==> src/rtl/mem_arb_pkg.sv <==
// Shared encodings for the memory port arbiter: grant FSM states and grant owners.
package mem_arb_pkg;

  typedef enum logic [1:0] {
    IDLE   = 2'd0,
    BUSY_I = 2'd1,
    BUSY_D = 2'd2,
    DONE   = 2'd3
  } state_e;

  typedef enum logic {
    GNT_I = 1'b0,
    GNT_D = 1'b1
  } gnt_e;

endpackage

==> src/rtl/arb_timeout_ctr.sv <==
// Saturating busy-cycle counter; expired flags the last cycle the arbiter may
// wait for the memory before abandoning the access.
module arb_timeout_ctr #(
  parameter int TIMEOUT = 15
) (
  input  logic clk,
  input  logic rst,
  input  logic clear,
  input  logic enable,
  output logic expired
);

  localparam int CNT_W = $clog2(TIMEOUT + 1);
  localparam logic [CNT_W-1:0] CNT_MAX  = CNT_W'(TIMEOUT);
  localparam logic [CNT_W-1:0] CNT_LAST = CNT_W'(TIMEOUT - 1);

  logic [CNT_W-1:0] cnt_q;
  logic [CNT_W-1:0] cnt_d;

  // next count: clear wins, otherwise count up until saturated
  always_comb begin
    cnt_d = cnt_q;
    if (clear) begin
      cnt_d = {CNT_W{1'b0}};
    end else if (enable && (cnt_q != CNT_MAX)) begin
      cnt_d = cnt_q + CNT_W'(1);
    end else begin
      cnt_d = cnt_q;
    end
  end

  // counter register
  always_ff @(posedge clk) begin
    if (!rst) begin
      cnt_q <= {CNT_W{1'b0}};
    end else begin
      cnt_q <= cnt_d;
    end
  end

  assign expired = (cnt_q == CNT_LAST);

endmodule

==> src/rtl/mem_port_arbiter.sv <==
// Round-robin arbiter sharing one variable-latency memory between the fetch (I)
// and memory-stage (D) ports, with done pulses, global stall and sticky timeout.
module mem_port_arbiter
  import mem_arb_pkg::*;
#(
  parameter int ADDR_W  = 16,
  parameter int DATA_W  = 16,
  parameter int TIMEOUT = 15
) (
  input  logic              clk,
  input  logic              rst,
  input  logic              i_req,
  input  logic [ADDR_W-1:0] i_addr,
  output logic              i_done,
  output logic [DATA_W-1:0] i_rdata,
  input  logic              d_req,
  input  logic              d_wr,
  input  logic [ADDR_W-1:0] d_addr,
  input  logic [DATA_W-1:0] d_wdata,
  output logic              d_done,
  output logic [DATA_W-1:0] d_rdata,
  output logic              m_en,
  output logic              m_wr,
  output logic [ADDR_W-1:0] m_addr,
  output logic [DATA_W-1:0] m_wdata,
  input  logic [DATA_W-1:0] m_rdata,
  input  logic              m_ready,
  output logic              stall,
  output logic              err
);

  state_e            state_q, state_d;
  gnt_e              last_q, last_d;
  logic              m_en_q, m_en_d;
  logic              m_wr_q, m_wr_d;
  logic [ADDR_W-1:0] m_addr_q, m_addr_d;
  logic [DATA_W-1:0] m_wdata_q, m_wdata_d;
  logic [DATA_W-1:0] i_rdata_q, i_rdata_d;
  logic [DATA_W-1:0] d_rdata_q, d_rdata_d;
  logic              i_done_q, i_done_d;
  logic              d_done_q, d_done_d;
  logic              err_q, err_d;
  logic              tmr_clr_s;
  logic              tmr_exp_s;
  logic              busy_s;

  assign busy_s = (state_q == BUSY_I) || (state_q == BUSY_D);

  arb_timeout_ctr #(.TIMEOUT(TIMEOUT)) u_tmr (
    .clk     (clk),
    .rst     (rst),
    .clear   (tmr_clr_s),
    .enable  (busy_s),
    .expired (tmr_exp_s)
  );

  // grant decision, completion handling and next values of every register
  always_comb begin
    state_d   = state_q;
    last_d    = last_q;
    m_en_d    = m_en_q;
    m_wr_d    = m_wr_q;
    m_addr_d  = m_addr_q;
    m_wdata_d = m_wdata_q;
    i_rdata_d = i_rdata_q;
    d_rdata_d = d_rdata_q;
    i_done_d  = 1'b0;
    d_done_d  = 1'b0;
    err_d     = err_q;
    tmr_clr_s = 1'b0;
    case (state_q)
      IDLE: begin
        if (i_req && (!d_req || (last_q == GNT_D))) begin
          state_d   = BUSY_I;
          last_d    = GNT_I;
          m_en_d    = 1'b1;
          m_wr_d    = 1'b0;
          m_addr_d  = i_addr;
          m_wdata_d = {DATA_W{1'b0}};
          tmr_clr_s = 1'b1;
        end else if (d_req) begin
          state_d   = BUSY_D;
          last_d    = GNT_D;
          m_en_d    = 1'b1;
          m_wr_d    = d_wr;
          m_addr_d  = d_addr;
          m_wdata_d = d_wdata;
          tmr_clr_s = 1'b1;
        end else begin
          state_d = IDLE;
        end
      end
      BUSY_I: begin
        if (m_ready || tmr_exp_s) begin
          // m_ready takes priority over a coincident timeout
          i_rdata_d = m_ready ? m_rdata : {DATA_W{1'b0}};
          err_d     = err_q | ~m_ready;
          m_en_d    = 1'b0;
          i_done_d  = 1'b1;
          state_d   = DONE;
        end else begin
          state_d = BUSY_I;
        end
      end
      BUSY_D: begin
        if (m_ready || tmr_exp_s) begin
          d_rdata_d = (m_ready && !m_wr_q) ? m_rdata : {DATA_W{1'b0}};
          err_d     = err_q | ~m_ready;
          m_en_d    = 1'b0;
          m_wr_d    = 1'b0;
          d_done_d  = 1'b1;
          state_d   = DONE;
        end else begin
          state_d = BUSY_D;
        end
      end
      DONE: begin
        state_d = IDLE;
      end
      default: begin
        state_d = IDLE;
      end
    endcase
  end

  // state and output registers
  always_ff @(posedge clk) begin
    if (!rst) begin
      state_q   <= IDLE;
      last_q    <= GNT_D;
      m_en_q    <= 1'b0;
      m_wr_q    <= 1'b0;
      m_addr_q  <= {ADDR_W{1'b0}};
      m_wdata_q <= {DATA_W{1'b0}};
      i_rdata_q <= {DATA_W{1'b0}};
      d_rdata_q <= {DATA_W{1'b0}};
      i_done_q  <= 1'b0;
      d_done_q  <= 1'b0;
      err_q     <= 1'b0;
    end else begin
      state_q   <= state_d;
      last_q    <= last_d;
      m_en_q    <= m_en_d;
      m_wr_q    <= m_wr_d;
      m_addr_q  <= m_addr_d;
      m_wdata_q <= m_wdata_d;
      i_rdata_q <= i_rdata_d;
      d_rdata_q <= d_rdata_d;
      i_done_q  <= i_done_d;
      d_done_q  <= d_done_d;
      err_q     <= err_d;
    end
  end

  assign i_done  = i_done_q;
  assign d_done  = d_done_q;
  assign i_rdata = i_rdata_q;
  assign d_rdata = d_rdata_q;
  assign m_en    = m_en_q;
  assign m_wr    = m_wr_q;
  assign m_addr  = m_addr_q;
  assign m_wdata = m_wdata_q;
  assign err     = err_q;
  // held low while in reset so every output reads 0 during reset
  assign stall   = rst & (i_req | d_req) & ~(i_done_q | d_done_q);

endmodule

==> config.mk <==
export PLATFORM = asap7
export DESIGN_NAME = mem_port_arbiter
export DESIGN_NICKNAME = d
export VERILOG_FILES = /design/src/rtl/mem_arb_pkg.sv /design/src/rtl/arb_timeout_ctr.sv /design/src/rtl/mem_port_arbiter.sv
export SDC_FILE = /design/constraint.sdc
export NUM_CORES = 1
export LEC_CHECK = 0
export BUFFER_PORTS_ARGS = -buffer_cell BUFx2_ASAP7_75t_R
export CAP_MARGIN = 20
export CORE_MARGIN = 0.75
export CORE_UTILIZATION = 51
export CORNER = TC
export DETAILED_ROUTE_END_ITERATION = 8
export HOLD_SLACK_MARGIN = 15.0
export MAX_ROUTING_LAYER = M5
export PLACE_DENSITY_LB_ADDON = 0.08
export REMOVE_ABC_BUFFERS = 1
export SKIP_LAST_GASP = 1
export SYNTH_ARGS = -nofsm -noshare
export SYNTH_HDL_FRONTEND = slang
export SYNTH_SLANG_ARGS = --single-unit
==> constraint.sdc <==
# times in ps, capacitances in fF
create_clock -name clk -period 380 [get_ports clk]
set_input_delay 114 -clock clk [delete_from_list [all_inputs] [get_ports clk]]
set_output_delay 114 -clock clk [all_outputs]
set_load 3 [all_outputs]
==> summary.txt, run 1 <==
Reg-to-Reg End -> m_wdata[5]
Worst path buffer plus inverter count -> 2
Placed insts -> 554
#FFs+latches synth -> 76
Total CTS buffers -> 9
Area fraction of the dominant cell type after synthesis -> 46.1%
Ys flop type -> DFFHQNx1
Top cell by count, worst path -> BUFx2
First-pass GRT wire length -> 1500 um
Final hold viol count -> 0
Die area -> 126 um^2
# setup viols final -> 0
CP delay by family, top -> simple AND/OR/NAND/NOR gates
Ports -> 140
Pleak -> 0.0558 uW
Clk_skew -> 5.85 ps
Status -> finished, final reports clean
Reg2reg start -> state_q[1]
Critical path's slowest cell -> AND4x1
Post-synthesis area per instance -> 0.131 um^2
Switching part of the total -> 27.2%
Number of global-route vias before repair -> 3637
Routed via count -> 3615
CTS Hold Bufs -> 0
Worst slew pin tran -> 124 ps
Drt pass-1 iters -> 3
Hold Path Origin -> last_q
Max Clock Freq -> 2.98 GHz
Post_cts resized -> 0
GRT overflow -> 0
Area delta synth->final -> 26.1%
Max-cap violations -> 0
CP Cell Sequence -> BUFx2 -> OR2x2 -> AND4x1 -> BUFx2
Final WS setup -> 44.6 ps
Peak supply drop -> 3030 uV
Clk sink count -> 76
Internal Power -> 416 uW
Yosys warns -> 1
Post-Synthesis Cells -> 367
WS Path Type -> primary input to primary output
RSZ-0062 raised after global routing -> false
Share of post-route cells with drive strength above 1 -> 47.0%
Synth area leaders -> DFFHQNx1, INVx1, AO21x1
Top cells by count, synth -> DFFHQNx1, INVx1, AO21x1
Design Power -> 572 uW
Crit share post-route -> 88.3%
Clock share of power -> 33.0%
Global Route Usage Sum -> 11.9%
Unique masters post-synth -> 34
Rel. slew slack -> 61.4%
Antenna Nets Post-Route -> 0
Iter 0 DRT Violations -> 41
Die X -> 11.2 um
Tightest Hold Check Type -> flip-flop to flip-flop
Antenna diode instance count -> 0
Drt total wl -> 936 um
Row Count -> 35
Placement Setup Slack -> 44.6 ps
Worst setup EP type -> primary output
Clock Pin Slew Worst Setup and Hold Paths -> 37 ps
CORE AREA -> 91.3 um^2
Psw -> 156 uW
Comb pwr share -> 19.9%
Post-Route Utilization -> 66.3%
CTS Root Cell -> BUFx2
GPL Wtd Cong -> 0.563
Synth Cell Area -> 48.1 um^2
Final Critical Period -> 335 ps
Top-count cell post-synth -> DFFHQNx1
R2R depth -> 3
Worst path max stage delay -> 30 ps
R2r setup slk -> 101 ps
Maximum fanout along the worst path -> 5
DP HPWL -> 678 um
Bufs on Longest Clock Path -> 2
Largest net degree at the start of global routing -> 58
Worst Path Arrival -> 221 ps
Sequential area share after synthesis -> 46.1%
Final net count -> 565
Seq pwr share -> 47.1%
TNS Setup -> 0 ps
Crit path required time -> 266 ps
Total setup buffers inserted after CTS -> 0
Fin cells -> 570
Vias/cell -> 6.34
Ys async rst share -> 0%
Synth area leader -> DFFHQNx1
CTS tree -> done
Die H -> 11.2 um
Port buffer count -> 139
H-Tree Depth -> 3
Hold Path Stages -> 1
DRC Markers -> 0
Starting Density -> 52.6%
Worst Hold End -> last_q
Clock Latency Late Sink -> 64 ps
Pwr Density -> 9440 nW/um^2
CP Launch Type -> primary input
Wirelength per Cell -> 1.64 um
Slew Limit Fails -> 0
-- cell type report --
type	instances	area [um^2]
clock buffers	14	2.01
clock inverters	2	0.190
fillers	509	30.7
inverters	75	3.31
multi-input cells	189	20.3
flip-flops and latches	76	22.2
well taps	70	2.04
repair buffers	144	10.6
-- layer usage --
metal  wire, um  up-vias  GRT usage (%)
M4           94       69           3.85
M6            0        0              -
M3          407      235           16.9
M1            -     1485              -
M2          380     1826           20.3
M7            0        -              -
M5           53        0           4.03
-- placed cells by master (no fill, tap or decap), types with 3 or more instances in the layout --
master	n
AO22x1	15
NAND2x1	5
DFFHQNx1	76
AO32x2	8
OA21x2	3
AO22x2	17
BUFx2	149
AND3x1	22
NOR2x1	3
BUFx3	4
AO32x1	9
AND4x1	17
NAND2x2	3
AND2x2	33
INVx1	73
AO21x1	34
AOI21x1	3
-- kinds of logic (layout without fill, tap and decap cells) --
group                     Yosys count  count (layout)  share of synthesized area (%)
DFF                                76              76                           46.1
and+or+nand+nor                    93              93                           19.0
xor gates and xnor gates            2               2                          0.698
AOI/OAI and AO/OA                  94              94                           22.4
buffers and inverters             102             235                           11.8
-- power by group through the flow --
| stage | Combinational, uW | Clock (uW) | Sequential, uW |
|---|---|---|---|
| finish | 114 | 189 | 269 |
| global placement | 113 | 0 | 280 |
| CTS | 115 | 190 | 269 |
| detailed placement | 114 | 0 | 280 |
| floorplan | 72.3 | 0 | 280 |
| global route | 120 | 197 | 270 |
-- registers in the layout (all words and copies together) (netlist names) --
| name | flops |
|---|---|
| err | 1 |
| i_done | 1 |
| m_en | 1 |
| d_rdata | 16 |
| m_addr | 16 |
| state_q | 2 |
| m_wr | 1 |
| m_wdata | 16 |
| u_tmr.cnt_q | 4 |
| last_q | 1 |
| i_rdata | 16 |
| d_done | 1 |
-- per-stage QoR --
step | instance area (um^2) | hold slack (ps)
finish | 60.6 | 56.5
global route | 60.6 | 56.2
CTS | 60.6 | 56.3
detailed placement | 58.4 | 58.2
global placement | 58.4 | 58.8
floorplan | 45.7 | 56.3
-- worst max-delay path by stage --
stage,start,to,slack [ps],cells after the start
after global routing,d_req,stall,41,4
after global placement,d_req,stall,45,4
after CTS,d_req,stall,45,4
after detailed placement,d_req,stall,45,4
after floorplan,d_req,m_wr,87,4
final,d_req,stall,45,4
Power figures use the tool's default switching activity.
==> run 2, diff against run 1 <==
- CELL_PAD_IN_SITES_DETAIL_PLACEMENT: not set -> 0
- CELL_PAD_IN_SITES_GLOBAL_PLACEMENT: not set -> 1
- CORE_UTILIZATION: 51 -> 38
==> run 2 against run 1 <==
  * Total power increased by 0.40%
  * Setup slack got worse by 1.6 ps
  * Sequential power about the same
  * Via count increased by 0.77%
  * First-iteration DRC count increased by 71%
  * Sequential cell count unchanged
  * Combinational power about the same
  * Sequential share of layout area decreased by 0.17 points
  * Non-clock buffer count unchanged
  * Register-to-register slack improved by 8 ps
  * Largest cell class unchanged
  * Highest routed layer unchanged
==> summary.txt, run 2 (synthesized netlist as in run 1, its figures left out) <==
Status -> finished, final reports clean
Rel. slew slack -> 62.2% (+0.83 points)
R2R depth -> 3 (unchanged)
RSZ-0062 raised after global routing -> false
Total CTS buffers -> 9 (unchanged)
Pwr Density -> 9430 nW/um^2 (about the same)
Pleak -> 0.0557 uW (-0.24%)
Commonest non-fill, non-tap cell in the layout -> BUFx2
Drt pass-1 iters -> 4 (+1)
Post_cts resized -> 0 (unchanged)
Die H -> 12.7 um (+14%)
Port buffer count -> 139 (unchanged)
Die area -> 162 um^2 (+29%)
DP HPWL -> 711 um (+5.0%)
CTS tree -> done
Worst setup EP type -> primary output
Routed via count -> 3643 (+0.77%)
Clock Pin Slew Worst Setup and Hold Paths -> 22 ps (-14 ps)
Crit path required time -> 266 ps (about the same)
H-Tree Depth -> 3 (unchanged)
Crit share post-route -> 88.7% (+0.43 points)
Ports -> 140 (unchanged)
CP Launch Type -> primary input
CTS Hold Bufs -> 0 (unchanged)
Row Count -> 41 (+17%)
CORE AREA -> 124 um^2 (+36%)
Design Power -> 574 uW (+0.40%)
Max Clock Freq -> 2.97 GHz (-0.49%)
Drt total wl -> 1030 um (+10%)
GPL Wtd Cong -> 0.548 (-2.7%)
Number of global-route vias before repair -> 3631 (-0.16%)
Fin cells -> 582 (+2.1%)
Fillers -> 708 (+39%)
Iter 0 DRT Violations -> 70 (+71%)
Antenna Nets Post-Route -> 0 (unchanged)
# setup viols final -> 0 (unchanged)
Worst Path Arrival -> 223 ps (+2 ps)
Final net count -> 565 (unchanged)
Hold Path Stages -> 1 (unchanged)
Global Route Usage Sum -> 10.3% (-1.6 points)
Final Critical Period -> 337 ps (+1.64 ps)
GRT overflow -> 0 (unchanged)
Clk_skew -> 3.79 ps (-2.06 ps)
Share of post-route cells with drive strength above 1 -> 47.0% (unchanged)
Clk sink count -> 76 (unchanged)
WS Path Type -> primary input to primary output
Commonest cells after routing, fill and taps aside -> BUFx2, DFFHQNx1, INVx1
Area delta synth->final -> 26.6%
Clock Latency Late Sink -> 63 ps (about the same)
Largest net degree at the start of global routing -> 49 (-16%)
Vias/cell -> 6.26 (-1.3%)
Final hold viol count -> 0 (unchanged)
TNS Setup -> 0 ps (unchanged)
Tightest Hold Check Type -> flip-flop to flip-flop
Bufs on Longest Clock Path -> 2 (unchanged)
Worst slew pin tran -> 121 ps (-2.65 ps)
First-pass GRT wire length -> 1630 um (+8.3%)
Max-cap violations -> 0 (unchanged)
Total setup buffers inserted after CTS -> 0 (unchanged)
Placed insts -> 566 (+2.2%)
Antenna diode instance count -> 0 (unchanged)
Die X -> 12.7 um (+14%)
DRC Markers -> 0 (unchanged)
Peak supply drop -> 5760 uV (+90%)
Wirelength per Cell -> 1.77 um (+8.1%)
Slew Limit Fails -> 0 (unchanged)
CTS Root Cell -> BUFx4
Starting Density -> 38.7% (-14 points)
Maximum fanout along the worst path -> 5 (unchanged)
## run 2: cell types whose count changed in the layout (fill, tap and decap cells not counted), sizes merged
cell  before  now
BUF      158  159
INV       77   76
## run 2: layer usage
layer / wire, um / vias up / GRT usage, %
M7: 0 / - / -
M6: 0 / 0 / -
M5: 66 / 0 / 4.44
M4: 94 / 78 / 3.44
M3: 425 / 234 / 13.2
M2: 446 / 1846 / 18.3
M1: - / 1485 / -
## run 2: final cells by class
class	instances	area, um^2	share of cell area (%)
flip-flops and latches	76	22.2	36.4
multi-input cells	189	20.3	33.3
repair buffers	144	10.6	17.4
inverters	75	3.31	5.44
well taps	82	2.39	3.93
clock buffers	15	2.11	3.47
clock inverters	1	0.0729	0.120
## run 2: final timing paths
| kind | to | startpoint | slack, ps |
|---|---|---|---|
| min reg2reg | last_q | last_q | 59 |
| max reg2reg | m_wdata[3] | state_q[1] | 109 |
| min | last_q | last_q | 59 |
| max | stall | d_req | 43 |
## run 2: worst max-delay path, stage by stage
cell	delay, ps
BUFx2	26
OR2x2	27
AND4x1	30
BUFx2	25
## run 2: power breakdown
group          internal (uW)  switching [uW]  total, uW  leakage, uW
clock                    108            82.2        190      0.00292
sequential               261            8.56        270       0.0169
combinational           52.2            62.1        114       0.0359
## run 2: metrics by stage
step | instance area (um^2) | setup WS, ps | hold WS, ps | util, %
after floorplan | 45.7 | 86.8 | 56.3 | -
after global placement | 58.7 | 44.5 | 59.1 | 47.2
after detailed placement | 58.7 | 42.1 | 58.9 | 47.2
after CTS | 60.9 | 42.5 | 59.0 | 49.0
after global routing | 60.9 | 40.4 | 61.2 | 49.0
final | 60.9 | 42.9 | 59.2 | 49.0
